## config.mk

```make
export PLATFORM = ihp-sg13g2
export DESIGN_NAME = irq_dispatch
export DESIGN_NICKNAME = d
export VERILOG_FILES = /design/src/rtl/irq_pkg.sv /design/src/rtl/irq_prio_sel.sv /design/src/rtl/irq_dispatch.sv
export SDC_FILE = /design/constraint.sdc
export NUM_CORES = 1
export LEC_CHECK = 0
export ABC_AREA = 1
export BUFFER_PORTS_ARGS = -buffer_cell sg13g2_buf_1
export CORE_AREA = 20 20 138 129
export CTS_CLUSTER_DIAMETER = 60
export DETAILED_ROUTE_END_ITERATION = 8
export DIE_AREA = 0 0 158 149
export PLACE_DENSITY = 0.91
export SYNTH_ARGS = -nofsm -noshare
export SYNTH_HDL_FRONTEND = slang
export SYNTH_SLANG_ARGS = --single-unit
```

## constraint.sdc

```tcl
create_clock -name clk -period 1.8 [get_ports clk]
set_clock_uncertainty 0.15 [all_clocks]
set_input_delay 0.36 -clock clk [delete_from_list [all_inputs] [get_ports clk]]
set_output_delay 0.36 -clock clk [all_outputs]
set_load 0.02 [all_outputs]
```

## src/rtl/irq_pkg.sv

```systemverilog
// Shared constants and types for the interrupt dispatcher.
package irq_pkg;

  localparam int NIRQ = 16;

  localparam logic [1:0] CFG_MASK = 2'd0;
  localparam logic [1:0] CFG_EDGE = 2'd1;
  localparam logic [1:0] CFG_EOI  = 2'd2;
  localparam logic [1:0] CFG_SETP = 2'd3;

  typedef enum logic [1:0] {
    IDLE  = 2'd0,
    ISSUE = 2'd1,
    WAIT  = 2'd2
  } irq_state_t;

endpackage

```

## src/rtl/irq_prio_sel.sv

```systemverilog
// Combinational priority search: first set request at or after i_start, wrapping 15 -> 0.
module irq_prio_sel
  import irq_pkg::*;
(
  input  logic [NIRQ-1:0] i_req,
  input  logic [3:0]      i_start,
  output logic            o_found,
  output logic [3:0]      o_index
);

  logic [3:0] w_idx;

  always_comb begin
    o_found = 1'b0;
    o_index = '0;
    w_idx   = '0;
    for (int i = 0; i < NIRQ; i++) begin
      w_idx = i_start + 4'(i);
      if (!o_found && i_req[w_idx]) begin
        o_found = 1'b1;
        o_index = w_idx;
      end
    end
  end

endmodule

```

## src/rtl/irq_dispatch.sv

```systemverilog
// 16-source interrupt dispatcher issuing single-cycle irqload pulses with holdoff and EOI lock.
// Define IRQ_ROUND_ROBIN_EN for rotating priority; otherwise source 0 always has top priority.
module irq_dispatch
  import irq_pkg::*;
#(
  parameter int          HOLDOFF  = 8,
  parameter logic [15:0] RST_MASK = 16'hFFFF
)
(
  input  logic            clk,
  input  logic            rst,
  input  logic [NIRQ-1:0] irq_in,
  input  logic            cfg_we,
  input  logic [1:0]      cfg_addr,
  input  logic [15:0]     cfg_wdata,
  output logic            irqload,
  output logic [3:0]      irqnum,
  output logic            in_service,
  output logic [NIRQ-1:0] pending
);

  // state | meaning
  // IDLE  | looking for an eligible source
  // ISSUE | irqload high for one cycle, winner's pending bit cleared
  // WAIT  | holdoff countdown, and lock until EOI
  irq_state_t      r_state;
  irq_state_t      w_state_nxt;
  logic [7:0]      r_cnt;
  logic [NIRQ-1:0] r_mask;
  logic [NIRQ-1:0] r_edge;
  logic [NIRQ-1:0] r_prev;
  logic [NIRQ-1:0] r_pend;
  logic            r_load;
  logic [3:0]      r_num;
  logic            r_insvc;

  logic [NIRQ-1:0] w_elig;
  logic [NIRQ-1:0] w_set;
  logic [NIRQ-1:0] w_clr;
  logic            w_found;
  logic [3:0]      w_win;
  logic [3:0]      w_start;
  logic            w_eoi;

`ifdef IRQ_ROUND_ROBIN_EN
  logic [3:0] r_ptr;

  always_ff @(posedge clk) begin
    if (rst) begin
      r_ptr <= '0;
    end else if (r_state == ISSUE) begin
      r_ptr <= r_num + 4'd1;
    end
  end

  assign w_start = r_ptr;
`else
  assign w_start = '0;
`endif

  assign w_elig = r_pend & ~r_mask;

  irq_prio_sel u_sel (
    .i_req   (w_elig),
    .i_start (w_start),
    .o_found (w_found),
    .o_index (w_win)
  );

  // New requests are ORed in after the issue clear, so a same-cycle set keeps the bit pending.
  assign w_set = (r_edge & irq_in & ~r_prev)
               | (~r_edge & irq_in)
               | ((cfg_we && cfg_addr == CFG_SETP) ? cfg_wdata : '0);
  assign w_clr = (r_state == ISSUE) ? (16'd1 << r_num) : '0;
  assign w_eoi = cfg_we && (cfg_addr == CFG_EOI) && r_insvc && (cfg_wdata[3:0] == r_num);

  always_comb begin
    w_state_nxt = r_state;
    case (r_state)
      IDLE:    if (w_found) w_state_nxt = ISSUE;
      ISSUE:   w_state_nxt = WAIT;
      WAIT:    if (r_cnt == '0 && !r_insvc) w_state_nxt = IDLE;
      default: w_state_nxt = IDLE;
    endcase
  end

  always_ff @(posedge clk) begin
    if (rst) begin
      r_state <= IDLE;
      r_cnt   <= '0;
      r_mask  <= RST_MASK;
      r_edge  <= '0;
      r_prev  <= '0;
      r_pend  <= '0;
      r_load  <= 1'b0;
      r_num   <= '0;
      r_insvc <= 1'b0;
    end else begin
      r_state <= w_state_nxt;
      r_load  <= (w_state_nxt == ISSUE);
      r_prev  <= irq_in;
      r_pend  <= (r_pend & ~w_clr) | w_set;

      if (r_state == IDLE && w_found) begin
        r_num <= w_win;
      end

      if (r_state == ISSUE) begin
        r_cnt <= 8'(HOLDOFF - 1);
      end else if (r_state == WAIT && r_cnt != '0) begin
        r_cnt <= r_cnt - 8'd1;
      end

      if (r_state == ISSUE) begin
        r_insvc <= 1'b1;
      end else if (w_eoi) begin
        r_insvc <= 1'b0;
      end

      if (cfg_we && cfg_addr == CFG_MASK) begin
        r_mask <= cfg_wdata;
      end
      if (cfg_we && cfg_addr == CFG_EDGE) begin
        r_edge <= cfg_wdata;
      end
    end
  end

  assign irqload    = r_load;
  assign irqnum     = r_num;
  assign in_service = r_insvc;
  assign pending    = r_pend;

endmodule

```

## After elaboration in Yosys (flattened, before gate mapping)

Index checks and enable logic that the tools add are counted.

- Bits of input ports: 37
- Memories kept: 0
- Memory bits (read-only): 0
- Memory bits (writable): 0
- Latch bits: 0
- Register bits after elaboration: 80

- Shift operators: 1
- Equal/unequal tests: 7
- Bitwise logic cells: 12
- $lt $le $gt $ge: 0
- Multiplexer cells: 40
- Reductions and logical operators: 47
- Multipliers: 0
- Add/sub/neg operators: 1
- Divide/modulo/power cells: 0

Operator list:

| cell | count |
|---|---|
| 16-bit bitwise AND | 5 |
| 16-bit inverter | 4 |
| 16-bit bitwise OR | 3 |
| 16-bit two-way mux | 2 |
| 4-bit two-way mux | 8 |
| 1-bit logical AND | 24 |
| 1-bit two-way mux | 19 |
| 3-bit two-way mux | 6 |
| 1-bit zero test | 16 |
| 1-bit by 4-bit << shifter with 16-bit output (first input constant) | 1 |
| 8-bit zero test | 1 |
| 2-bit two-way mux | 4 |
| 8-bit nonzero test | 1 |
| 8-bit by 1-bit subtractor with 8-bit output (second input constant) | 1 |
| 2-bit by 1-bit == test with 1-bit output (second input constant) | 3 |
| 2-bit == test (second input constant) | 3 |
| 2-bit case mux with 3 select lines | 1 |
| 4-bit == test | 1 |
| 2-bit zero test | 2 |
| 2-bit nonzero test | 2 |
| 2-bit OR reduction | 1 |

## Depth between registers and ports, before layout

Gate-level depths: netlist of run 1.

- Depth after elaboration: 51
- Depth in mapped cells: 12
- Mapped depth without buffers: 12

## Hierarchy

A second synthesis of run 1 with hierarchy kept.

- Cells, all modules: 708
- Area total of the unflattened synthesis: 9222.0 um^2

Modules (own cells, without submodules):

| module | area each (um^2) | cells an instance | sequential area each (um^2) | instances |
|---|---|---|---|---|
| irq_dispatch | 6460.5 | 389 | 3870.1 | 1 |
| irq_prio_sel | 2761.5 | 319 | 0.0 | 1 |

## Least setup slack after synthesis of run 1

OpenSTA, ideal clock, no wires.

- Kind: register to register
- Start: register r_pend[1], in the netlist pending[1]
- End: register r_num[0], in the netlist irqnum[0]
- Stages on the path, launching flop included: 11
- Period minus slack after synthesis: 1233 ps
- Data arrival time: 966 ps
- Path buffers: 0
- Setup slack: 567 ps
- Cells stage by stage: dfrbpq_1 > nand2_1 > nand2_1 > nor2_2 > nand2_1 > nor3_2 > nand4_1 > nand2_2 > nand2_1 > nand2_1 > nor2_1

- Cells in the longest elaborated chain, start to end: 46
- Elaborated cells on any way between the ends: 61
- Classes of those cells: mux (30); bitwise (1); reduce/logical (30)

Ends and longest elaborated chain:

| element | line | source |
|---|---|---|
| start, declared | irq_dispatch.sv:32 | `logic [NIRQ-1:0] r_pend;` |
| start signal, assigned | irq_dispatch.sv:102 | `r_pend <= (r_pend & ~w_clr) \| w_set;` |
| 16-bit bitwise AND (*) | irq_dispatch.sv:61 | `assign w_elig = r_pend & ~r_mask;` |
| 1-bit logical AND (*) | irq_prio_sel.sv:19 | `if (!o_found && i_req[w_idx]) begin` |
| 1-bit two-way mux | irq_prio_sel.sv:19 |  |
| 1-bit zero test | irq_prio_sel.sv:19 |  |
| 1-bit logical AND | irq_prio_sel.sv:19 |  |
| 1-bit two-way mux | irq_prio_sel.sv:19 |  |
| 1-bit zero test | irq_prio_sel.sv:19 |  |
| 1-bit logical AND | irq_prio_sel.sv:19 |  |
| [30 not listed] | - |  |
| 1-bit two-way mux | irq_prio_sel.sv:19 |  |
| 1-bit zero test | irq_prio_sel.sv:19 |  |
| 1-bit logical AND | irq_prio_sel.sv:19 |  |
| 1-bit two-way mux | irq_prio_sel.sv:19 |  |
| 1-bit zero test | irq_prio_sel.sv:19 |  |
| 1-bit logical AND | irq_prio_sel.sv:19 |  |
| 1-bit two-way mux | irq_prio_sel.sv:19 |  |
| 1-bit logical AND | irq_dispatch.sv:104 | `if (r_state == IDLE && w_found) begin` |
| end signal, assigned | irq_dispatch.sv:105 | `r_num <= w_win;` |
| end, declared | irq_dispatch.sv:34 | `logic [3:0] r_num;` |

Mark *: on every way between the ends. The rest lies on a longest branch, timed or not.
A chain may end at the register's enable or synchronous reset.

## Final worst setup path of run 1

- Start: register r_cnt[1]
- End: register r_cnt[6]

- Cells in the longest elaborated chain, start to end: 2
- Elaborated cells on any way between the ends: 3
- Classes of those cells: add/sub (1); reduce/logical (2)

Ends and longest elaborated chain:

| element | line | source |
|---|---|---|
| start, declared | irq_dispatch.sv:28 | `logic [7:0] r_cnt;` |
| start signal, assigned | irq_dispatch.sv:109 | `r_cnt <= 8'(HOLDOFF - 1);` |
| start signal, assigned | irq_dispatch.sv:111 | `r_cnt <= r_cnt - 8'd1;` |
| branches (longest 2 deep; another with 8-bit by 1-bit subtractor with 8-bit output) | - |  |

Parallel ways; which one is timed is not known.

==> results.sh, run 1 <==
export IMPL_outcome="finished with violations"
export IMPL_violations="fanout limit"
export IMPL_hold_buffers=0
export IMPL_wl_metal2_mm=7.63
export IMPL_p_clk_share_pct=26.7
export IMPL_die_w_um=158
export IMPL_crit_chain="inv_2, nand4_1, nor2_2, nand2b_2, nor2_2, a21oi_2, buf_1, nand2b_2, nand2_1, o21ai_1"
export IMPL_grt_setup_unrepaired="false"
export IMPL_io_buffers=58
export IMPL_yosys_most_used_dff="dfrbpq_1"
export IMPL_grt_total_usage_pct=8.42
export IMPL_drt_iter0_markers=260
export IMPL_root_buffer="buf_4"
export IMPL_p_comb_share_pct=11.7
export IMPL_p_int_mw=3.31
export IMPL_synthCells=455
export IMPL_worstPathRequired_ns=1.84
export IMPL_rr_startpoint="r_cnt[1]"
export IMPL_io_pins=59
export IMPL_initial_utilization_pct=56.0
export IMPL_synth_distinct_cells=25
export IMPL_grt_first_pass_wirelength_mm=22.2
export IMPL_drive_gt1_share_pct=6.30
export IMPL_reg2reg_slack_ns=0.33
export IMPL_numCtsBuffers=17
export IMPL_routed_via_count=3497
export IMPL_antenna_cells=0
export IMPL_slew_viol_final=0
export IMPL_wl_per_cell_um=23.1
export IMPL_drc_errors=0
export IMPL_routed_wl_metal4_um=884
export IMPL_seqPwrFrac_pct=61.6
export IMPL_cts_tree="built"
export IMPL_hp_class="in -> reg"
export IMPL_fmax_mhz=681
export IMPL_sw_frac_of_total_pct=20.0
export IMPL_maxSlewHeadroom_pct=87.3
export IMPL_synth_seq_cells=79
export IMPL_crit_type="reg -> reg"
export IMPL_powerDensity_mw_per_mm2=490
export IMPL_area_growth_pct=20.9
export IMPL_die_h_um=149
export IMPL_clk_pin_slew_worst_paths_ns=0.03
export IMPL_hpwl_mm=11.6
export IMPL_end_kind="register"
export IMPL_synth_area_mm2=0.00698
export IMPL_regArea_mm2=0.00387
export IMPL_min_from="irq_in[7]"
export IMPL_cpMaxStageDelayCell="dfrbpq_1"
export IMPL_cts_path_max_buffers=2
export IMPL_period_share_pct=81.6
export IMPL_holdPathStages=2
export IMPL_htreeDepth=4
export IMPL_startpoint_type="register"
export IMPL_setup_tns_ns=0
export IMPL_nets=657
export IMPL_cts_sinks=79
export IMPL_crit_buf_inv=2
export IMPL_num_fill_cells=617
export IMPL_worstMarginPinSlew_ns=0.319
export IMPL_worst_r2r_cell_count=10
export IMPL_vdd_drop_max_mv=5.39
export IMPL_hold_worst_slack_ns=0.0399
export IMPL_die_area_mm2=0.0235
export IMPL_grt_antenna_before_repair=0
export IMPL_clkLatencyLatePin_ns=0.33
export IMPL_ant_nets=0
export IMPL_finalSetupViolCount=0
export IMPL_postCtsSetupBuffers=0
export IMPL_route_metal3_wl_mm=5.75
export IMPL_multi_input_area_mm2=0.00260
export IMPL_wl_mm=14.3
export IMPL_yosysSeqAreaShare_pct=55.5
export IMPL_drv_fanout=1
export IMPL_critPathMaxStageDelay_ns=0.22
export IMPL_place_congestion=0.524
export IMPL_vias_per_cell=5.65
export IMPL_grt_pass1_vias=3470
export IMPL_firstDrtPassIters=4
export IMPL_hold_end="r_prev[7]"
export IMPL_finalCriticalPeriod_ns=1.47
export IMPL_arrival_ns=1.51
export IMPL_synth_warnings=1
export IMPL_coreArea_mm2=0.0124
export IMPL_avgSynthCellArea_um2=15.3
export IMPL_cts_repair_resized=0
export IMPL_p_switching_mw=0.825
export IMPL_tapcell_inserted=0
export IMPL_grt_max_degree=17
export IMPL_cp_max_fo=8
export IMPL_cap_violations=0
export IMPL_rr_endpoint="r_cnt[6]"
export IMPL_p_leak_nw=292
export IMPL_hold_violations=0
export IMPL_rows=28
export IMPL_crit_family="simple AND/OR/NAND/NOR gates"
export IMPL_grt_overflow_total=0
## cell families (layout without fill, tap and decap cells)
logic type	after synthesis	count (layout)	synth area share, %
flops	79	79	55.5
buf+inv	82	168	7.13
other cells	1	79	0.104
xor+xnor	2	2	0.416
simple gates	154	154	18.5
compound gates	137	137	18.4
## metal layers
layer / GRT usage [%] / vias to the layer above / part of all wire (%)
Metal2: 22.2 / 1520 / 53
Metal5: 0 / - / 0.35
Metal4: 0.137 / 11 / 6.2
Metal1: - / 1826 / -
Metal3: 12.4 / 140 / 40
## cells in the mapped netlist, types with 2 or more instances
cell	count	share of area, %
dfrbpq_1	79	55
nand2_1	66	6.9
a21oi_1	63	8.2
inv_1	57	4.4
o21ai_1	53	6.9
nor2_1	23	2.4
nor2b_1	22	2.9
a22oi_1	20	3.1
buf_1	16	1.7
nand3_1	14	1.8
inv_2	7	0.73
nand4_1	7	1.1
nor3_1	7	0.91
nor2_2	5	0.78
nand2_2	4	0.62
nand2b_2	2	0.42
xnor2_1	2	0.42
## worst reg2reg max path: stages, from the launching register on
cell	delay [ns]
dfrbpq_1	0.22
inv_2	0.05
nand4_1	0.19
nor2_2	0.14
nand2b_2	0.09
nor2_2	0.07
a21oi_2	0.07
buf_1	0.16
nand2b_2	0.06
nand2_1	0.06
o21ai_1	0.09
## worst max-delay path by stage
stage / to / cells past startpoint / startpoint
2_1_floorplan: irqnum[0] / 10 / pending[1]
3_3_place_gp: r_mask[13] / 8 / cfg_we
3_5_place_dp: r_cnt[6] / 10 / r_cnt[1]
4_1_cts: r_cnt[6] / 10 / r_cnt[1]
5_1_grt: irqnum[3] / 10 / r_mask[7]
6_report: r_cnt[6] / 10 / r_cnt[1]
## sequential cells by signal, indices dropped and copies added (netlist names)
register    cells
in_service      1
irqload         1
irqnum          4
pending        16
r_cnt           8
r_edge         16
r_mask         16
r_prev         16
r_state         1
## per-stage QoR
stage               power (mW)  instance area (µm²)  setup WS (ns)  instances  util (%)
detailed placement        3.04                 8030          0.352        601      64.5
finish                    4.14                 8430          0.332        619      67.7
floorplan                 2.87                 7540          0.567        533         -
CTS                       4.15                 8430          0.333        619      67.7
global placement          3.01                 8030          0.422        601      64.5
global route              4.27                 8430          0.249        619      67.7
## cell usage in the layout (no fill, tap or decap), types with 4 or more instances in the layout
cell type | netlist | final
buf_1 | 16 | 85
dfrbpq_1 | 79 | 79
tiehi | 1 | 79
nand2_1 | 66 | 66
a21oi_1 | 63 | 63
inv_1 | 57 | 58
o21ai_1 | 53 | 53
nor2_1 | 23 | 23
nor2b_1 | 22 | 22
a22oi_1 | 20 | 20
buf_8 | 0 | 16
nand3_1 | 14 | 14
inv_2 | 7 | 7
nand4_1 | 7 | 7
nor3_1 | 7 | 7
nor2_2 | 5 | 5
nand2_2 | 4 | 4
## power groups by stage
stage,Combinational [mW],Clock (mW),Sequential (mW)
floorplan,0.291,0,2.58
global placement,0.449,0,2.56
detailed placement,0.472,0,2.57
CTS,0.476,1.12,2.55
global route,0.531,1.18,2.56
finish,0.483,1.11,2.55
## cell type report
| cell class | count | area share, % |
|---|---|---|
| Clock buffer | 17 | 4.65 |
| Multi-Input combinational cell | 293 | 30.9 |
| Tie cell | 79 | 6.80 |
| Inverter | 65 | 4.41 |
| Clock inverter | 1 | 0.0646 |
| Sequential cell | 79 | 45.9 |
| Timing Repair Buffer | 85 | 7.32 |
(Power assumes the default switching activity.)
==> run 2: changes to the inputs <==
ABC_AREA = 0   (was 1)
CORE_AREA = 20 20 143 134   (was 20 20 138 129)
DIE_AREA = 0 0 163 154   (was 0 0 158 149)
PLACE_DENSITY = 0.87   (was 0.91)
clock period = 1.3 ns   (was 1.8 ns; I/O delays follow)
==> run 2 against run 1 <==
The flow still finishes with violations (fanout limit). Register-to-register slack got worse by 0.27 ns. Utilization fell by 1.1 points. Setup slack got worse by 0.27 ns. Cell area rose by 6.0%. Area after synthesis fell by 2.1%. Sequential power rose by 36%. Highest routed layer is now Metal4. Clock power rose by 38%. Sequential share of layout area fell by 2.6 points. Cell count fell by 3.1%. Via count fell by 3.6%.
==> results.sh, run 2 <==
export IMPL_crit_chain="dlygate4sd3_1, buf_1, xor2_1, nor3_1, nand4_1, a21oi_1, nor2_1"
export IMPL_htreeDepth=4
export IMPL_wl_per_cell_um=24.0
export IMPL_die_w_um=163
export IMPL_crit_start="cfg_wdata[0]"
export IMPL_critPathMaxStageDelay_ns=0.36
export IMPL_p_leak_nw=341
export IMPL_arrival_ns=1.30
export IMPL_synthTopCellsByArea="dfrbpq_1 (57%), nand2_1 (6.5%), a21oi_1 (5.7%)"
export IMPL_fmax_mhz=810
export IMPL_hold_violations=0
export IMPL_finalSetupViolCount=0
export IMPL_hp_class="in -> reg"
export IMPL_vdd_drop_max_mv=5.16
export IMPL_synth_seq_cells=79
export IMPL_synth_area_mm2=0.00683
export IMPL_cp_max_fo=4
export IMPL_period_share_pct=94.9
export IMPL_cts_tree="built"
export IMPL_grt_antenna_before_repair=0
export IMPL_drc_errors=0
export IMPL_synth_distinct_cells=29
export IMPL_powerDensity_mw_per_mm2=634
export IMPL_wl_mm=14.4
export IMPL_nets=638
export IMPL_grt_pass1_vias=3431
export IMPL_root_buffer="buf_4"
export IMPL_final_cell_mix="buf_1 (86), tiehi (79), dfrbpq_1 (78)"
export IMPL_grt_max_degree=17
export IMPL_yosysMostFrequentCell="dfrbpq_1"
export IMPL_routed_via_count=3370
export IMPL_synth_top_area_share_pct=56.7
export IMPL_grt_total_usage_pct=7.94
export IMPL_finalCriticalPeriod_ns=1.23
export IMPL_synthCells=392
export IMPL_grt_first_pass_wirelength_mm=22.5
export IMPL_cts_path_max_buffers=2
export IMPL_fin_ws_ns=0.0659
export IMPL_numCtsBuffers=17
export IMPL_io_buffers=58
export IMPL_place_congestion=0.516
export IMPL_yosysSeqAreaShare_pct=56.7
export IMPL_wl_metal2_mm=7.89
export IMPL_synth_common_cells="dfrbpq_1 (79), nand2_1 (61), a21oi_1 (43), nor2b_1 (36), o21ai_1 (27)"
export IMPL_routed_wl_metal4_um=867
export IMPL_drt_iter0_markers=251
export IMPL_dp_worst_setup_slack_ns=-0.0239
export IMPL_clkLatencyLatePin_ns=0.33
export IMPL_route_metal3_wl_mm=5.63
export IMPL_clk_pin_slew_worst_paths_ns=0.03
export IMPL_yosys_most_used_dff="dfrbpq_1"
export IMPL_hold_worst_slack_ns=0.0296
export IMPL_coreArea_mm2=0.0134
export IMPL_violations="fanout limit"
export IMPL_ant_nets=0
export IMPL_tapcell_inserted=0
export IMPL_firstDrtPassIters=4
export IMPL_area_growth_pct=30.9
export IMPL_min_from="cfg_wdata[2]"
export IMPL_avgSynthCellArea_um2=17.4
export IMPL_rr_startpoint="pending[13]"
export IMPL_final_common_cell="buf_1"
export IMPL_drv_fanout=1
export IMPL_hpwl_mm=10.9
export IMPL_grt_overflow_total=0
export IMPL_die_area_mm2=0.0251
export IMPL_startpoint_type="input port"
export IMPL_final_util_pct=66.6
export IMPL_cpMaxStageDelayCell="dlygate4sd3_1"
export IMPL_worstPathRequired_ns=1.37
export IMPL_crit_type="in -> reg"
export IMPL_cap_violations=0
export IMPL_maxSlewHeadroom_pct=90.4
export IMPL_initial_utilization_pct=50.9
export IMPL_antenna_cells=0
export IMPL_io_pins=59
export IMPL_drive_gt1_share_pct=6.00
export IMPL_die_h_um=154
export IMPL_rows=29
export IMPL_vias_per_cell=5.62
export IMPL_outcome="finished with violations"
export IMPL_synth_warnings=1
export IMPL_cts_sinks=79
export IMPL_slew_viol_final=0
export IMPL_end_kind="register"
export IMPL_synth_top_cell_by_area="dfrbpq_1"
export IMPL_worstMarginPinSlew_ns=0.241
## run 2: cell count changes in the layout (fill, tap and decap cells not counted), sizes merged, moves of 13 or more
cell,delta
dlygate4sd3,+30
a21oi,-21
nor2,-13
buf,+13
nor2b,+14
mux2,+15
o21ai,-26
inv,-55
or2,+19
## run 2: worst paths after layout
| check | to | cells after the start | slack [ns] |
|---|---|---|---|
| max | in_service | 7 | 0.07 |
| min | r_edge[2] | 3 | 0.03 |
| max reg2reg | irqload | 6 | 0.07 |
| min reg2reg | r_edge[6] | 2 | 0.15 |
## run 2: critical path: cells and delay by family
| family | cells | cell delay, ns |
|---|---|---|
| and+or+nand+nor | 3 | 0.33 |
| AOI/OAI and AO/OA | 1 | 0.11 |
| buffers and inverters | 2 | 0.47 |
| xor gates and xnor gates | 1 | 0.12 |
## run 2: through the flow
stage	setup TNS (ns)	instance area [µm²]	std cells	power, mW
global placement	0	7980	549	4.06
CTS	0	8880	598	5.68
floorplan	0	7400	470	3.87
detailed placement	-0.0413	7990	550	4.09
finish	0	8940	600	5.66
global route	-0.0208	8940	600	5.85
## run 2: cell families (layout without fill, tap and decap cells)
logic type	Yosys count	in the layout	share of synthesized area [%]
simple gates	173	173	22.0
xor+xnor	5	5	1.06
mux	15	15	3.99
compound gates	93	93	13.3
buf+inv	26	156	2.84
other cells	1	79	0.106
flops	79	79	56.7
## run 2: what timing repair did
action / 4_1_cts / 5_1_grt
resized for setup: 0 / 6
setup endpoints to repair: 0 / 16
hold buffers: 30 / 0
setup buffers: 0 / 2
hold endpoints to repair: 42 / 0
## run 2: layout make-up
| class | count | area, µm² |
|---|---|---|
| Sequential cell | 79 | 3870 |
| Tie cell | 79 | 573 |
| Clock buffer | 17 | 392 |
| Fill cell | 636 | 4480 |
| Clock inverter | 1 | 5.44 |
| Inverter | 10 | 54.4 |
| Timing Repair Buffer | 128 | 1250 |
| Multi-Input combinational cell | 286 | 2790 |
## run 2: layer usage
layer | up-vias | share of wire [%] | track usage [%]
Metal3 | 118 | 39 | 11.4
Metal5 | - | 0 | 0
Metal2 | 1494 | 55 | 21.2
Metal4 | 0 | 6.0 | 0.362
Metal1 | 1758 | - | -
## run 2: report_power, final
part           internal (mW)  switching (mW)  total [mW]
Sequential              3.40          0.0718        3.47
Clock                  0.928           0.597        1.53
Combinational          0.284           0.380       0.664
Total                   4.61            1.05        5.66
==> run 3: changes to the inputs <==
CORE_AREA = 20 20 158 147   (was 20 20 143 134)
DIE_AREA = 0 0 178 167   (was 0 0 163 154)
PLACE_DENSITY = 0.95   (was 0.87)
SYNTH_HIERARCHICAL = 1   (was default)
clock period = 1.6 ns   (was 1.3 ns; I/O delays follow)
==> run 3 against run 2 <==
Largest cell class is now multi-input combinational cells. Via count is 120% higher. Cell area is 52% higher. First-iteration DRC count grew to 3.1 times the previous value. Sequential share of layout area is 15 points lower. Largest power group unchanged. Combinational power is 84% higher. Register-to-register slack worse by 0.62 ns. Die area is 18% higher. Routed wire length is 130% higher. Flip-flop and latch count stayed put. The run ends with fanout limit, setup timing unresolved. Sequential power is 17% lower. Critical endpoint is now irqnum[2]. Clock power is 4% lower.
==> results.sh, run 3 <==
export IMPL_outcome="finished with violations"
export IMPL_violations="fanout limit, setup timing"
export IMPL_crit_type="reg -> reg"
export IMPL_num_fill_cells=575
export IMPL_routed_via_count=7285
export IMPL_stdcell_count=1003
export IMPL_p_leak_nw=293
export IMPL_cts_tree="built"
export IMPL_p_comb_share_pct=21.8
export IMPL_synthTopCellsByArea="dfrbpq_1 (35%), mux4_1 (11%), mux2_1 (8.3%)"
export IMPL_wl_per_cell_um=32.8
export IMPL_busiest_layer="Metal2"
export IMPL_cap_violations=0
export IMPL_synth_area_mm2=0.0110
export IMPL_fmax_mhz=464
export IMPL_grt_pass1_vias=6666
export IMPL_metal4_usage_pct=5.43
export IMPL_drive_gt1_share_pct=5.08
export IMPL_worstMarginPinSlew_ns=0.366
export IMPL_crit_start="pending[4]"
export IMPL_holdPathStages=3
export IMPL_vdd_drop_max_mv=6.49
export IMPL_multi_input_area_mm2=0.00653
export IMPL_worst_r2r_cell_count=14
export IMPL_final_cell_area_mm2=0.0136
export IMPL_grt_total_usage_pct=14.3
export IMPL_die_area_mm2=0.0297
export IMPL_io_buffers=58
export IMPL_avgSynthCellArea_um2=15.6
export IMPL_numCtsBuffers=17
export IMPL_coreArea_mm2=0.0167
export IMPL_drt_iter0_markers=786
export IMPL_synthCells=705
export IMPL_rr_startpoint="pending[4]"
export IMPL_initial_utilization_pct=66.0
export IMPL_worstPathRequired_ns=1.67
export IMPL_clkLatencyLatePin_ns=0.34
export IMPL_yosysMostFrequentCell="nand2_1"
export IMPL_maxSlewHeadroom_pct=85.4
export IMPL_hpwl_mm=21.5
export IMPL_htreeDepth=4
export IMPL_grt_overflow_total=0
export IMPL_drc_errors=0
export IMPL_final_util_pct=81.8
export IMPL_rows=32
export IMPL_grt_max_degree=60
export IMPL_final_common_cell="buf_1"
export IMPL_final_cell_mix="buf_1 (226), nand2_1 (94), tiehi (79)"
export IMPL_power_total_mw=5.57
export IMPL_synth_warnings=4
export IMPL_die_w_um=178
export IMPL_slew_viol_final=0
export IMPL_firstDrtPassIters=5
export IMPL_io_pins=59
export IMPL_root_buffer="buf_4"
export IMPL_hold_violations=0
export IMPL_wl_mm=32.9
export IMPL_grt_first_pass_wirelength_mm=48.2
export IMPL_synth_top_area_share_pct=35.2
export IMPL_ant_nets=0
export IMPL_vias_per_cell=7.26
export IMPL_min_from="cfg_wdata[8]"
export IMPL_synth_common_cells="nand2_1 (94), dfrbpq_1 (79), a21oi_1 (60), mux2_1 (50)"
export IMPL_p_int_mw=4.19
export IMPL_synth_distinct_cells=36
export IMPL_regArea_mm2=0.00388
export IMPL_hp_class="in -> reg"
export IMPL_cts_sinks=79
export IMPL_end_kind="register"
export IMPL_die_h_um=167
export IMPL_area_growth_pct=23.9
export IMPL_fin_ws_ns=-0.557
export IMPL_cts_path_max_buffers=2
export IMPL_gr_usage_metal2_pct=36.4
export IMPL_drv_fanout=1
export IMPL_startpoint_type="register"
export IMPL_nets=1027
export IMPL_grt_setup_unrepaired="true"
export IMPL_place_congestion=0.604
export IMPL_tapcell_inserted=0
export IMPL_finalSetupViolCount=5
export IMPL_p_switching_mw=1.38
export IMPL_yosysSeqAreaShare_pct=35.2
export IMPL_cp_max_fo=5
export IMPL_grt_antenna_before_repair=0
export IMPL_clk_pin_slew_worst_paths_ns=0.04
export IMPL_sw_frac_of_total_pct=24.8
export IMPL_yosys_most_used_dff="dfrbpq_1"
export IMPL_finalCriticalPeriod_ns=2.16
export IMPL_metal3_usage_pct=18.1
export IMPL_synth_seq_cells=79
export IMPL_dp_cells=942
export IMPL_powerDensity_mw_per_mm2=409
export IMPL_p_clk_share_pct=26.4
export IMPL_place_area_mm2=0.0127
export IMPL_antenna_cells=0
export IMPL_synth_top_cell_by_area="dfrbpq_1"
export IMPL_period_share_pct=135
export IMPL_seqPwrFrac_pct=51.8
export IMPL_arrival_ns=2.23
-- run 3: cell count changes after synthesis, moves of 23 or more --
cell	before	now
mux2_1	15	50
mux4_1	0	33
nand2_1	61	94
nand2b_1	7	31
nand3_1	7	31
buf_1	14	37
-- run 3: through the flow --
stage | hold WS (ns) | setup TNS (ns) | worst slack (ns)
finish | 0.0425 | -2.57 | -0.557
global route | 0.0343 | -2.87 | -0.630
CTS | 0.00637 | -2.09 | -0.454
detailed placement | 0.138 | -2.08 | -0.440
global placement | 0.136 | -1.49 | -0.313
floorplan | 0.125 | -2.41 | -0.578
-- run 3: critical path: stages (launching register included) --
cell and delay, ns:
dfrbpq_2 0.20, nor2b_2 0.10, mux4_1 0.22, inv_2 0.05, mux4_1 0.19, nand3b_1 0.10, buf_4 0.11, buf_8 0.07
nor3_2 0.15, nand3_1 0.21, buf_1 0.11, nand2b_1 0.09, nand4_1 0.08, mux2_1 0.11, and2_1 0.09
-- run 3: worst paths after layout --
| kind | to | slack (ns) |
|---|---|---|
| hold reg to reg | r_edge[2] | 0.15 |
| setup reg to reg | irqnum[2] | -0.56 |
| hold / removal | r_edge[8] | 0.04 |
| setup / recovery | irqnum[2] | -0.56 |
-- run 3: metal layers --
metal   wire, µm  vias to the layer above
Metal1         -                     3100
Metal2     14200                     3311
Metal3     11800                      855
Metal4      6820                       19
Metal5        64                        -
-- run 3: logic make-up (layout without fill, tap and decap cells) --
| group | after synthesis | after routing | share of synthesized area [%] |
|---|---|---|---|
| AND/OR/NAND/NOR | 296 | 296 | 24.0 |
| AO/OA/AOI/OAI | 152 | 152 | 13.7 |
| multiplexers | 83 | 83 | 19.7 |
| buffers and inverters | 80 | 295 | 5.59 |
| flip-flops | 79 | 79 | 35.2 |
| XOR/XNOR | 13 | 13 | 1.72 |
| other | 2 | 85 | 0.132 |
-- run 3: cell type report --
class / instances / area share [%]
multi-input cells: 544 / 47.9
inverters: 23 / 0.945
flip-flops and latches: 79 / 28.4
tie cells: 85 / 4.53
clock buffers: 31 / 3.62
clock inverters: 1 / 0.0399
repair buffers: 240 / 14.5
-- run 3: timing repair --
action | 4_1_cts | 5_1_grt
hold endpoints to repair | 14 | 2
resized for setup | 6 | 8
endpoints found under the setup margin | 5 | 5
hold buffers | 14 | 2
gates cloned | 0 | 0
pin swaps | 7 | 13
setup buffers | 7 | 8
-- run 3: power by group through the flow --
stage / registers [mW] / logic [mW] / clock network, mW
after floorplan: 2.90 / 0.723 / 0
after global placement: 2.88 / 0.992 / 0
after detailed placement: 2.89 / 1.04 / 0
after CTS: 2.88 / 1.10 / 1.48
after global routing: 2.89 / 1.28 / 1.56
final: 2.89 / 1.22 / 1.47
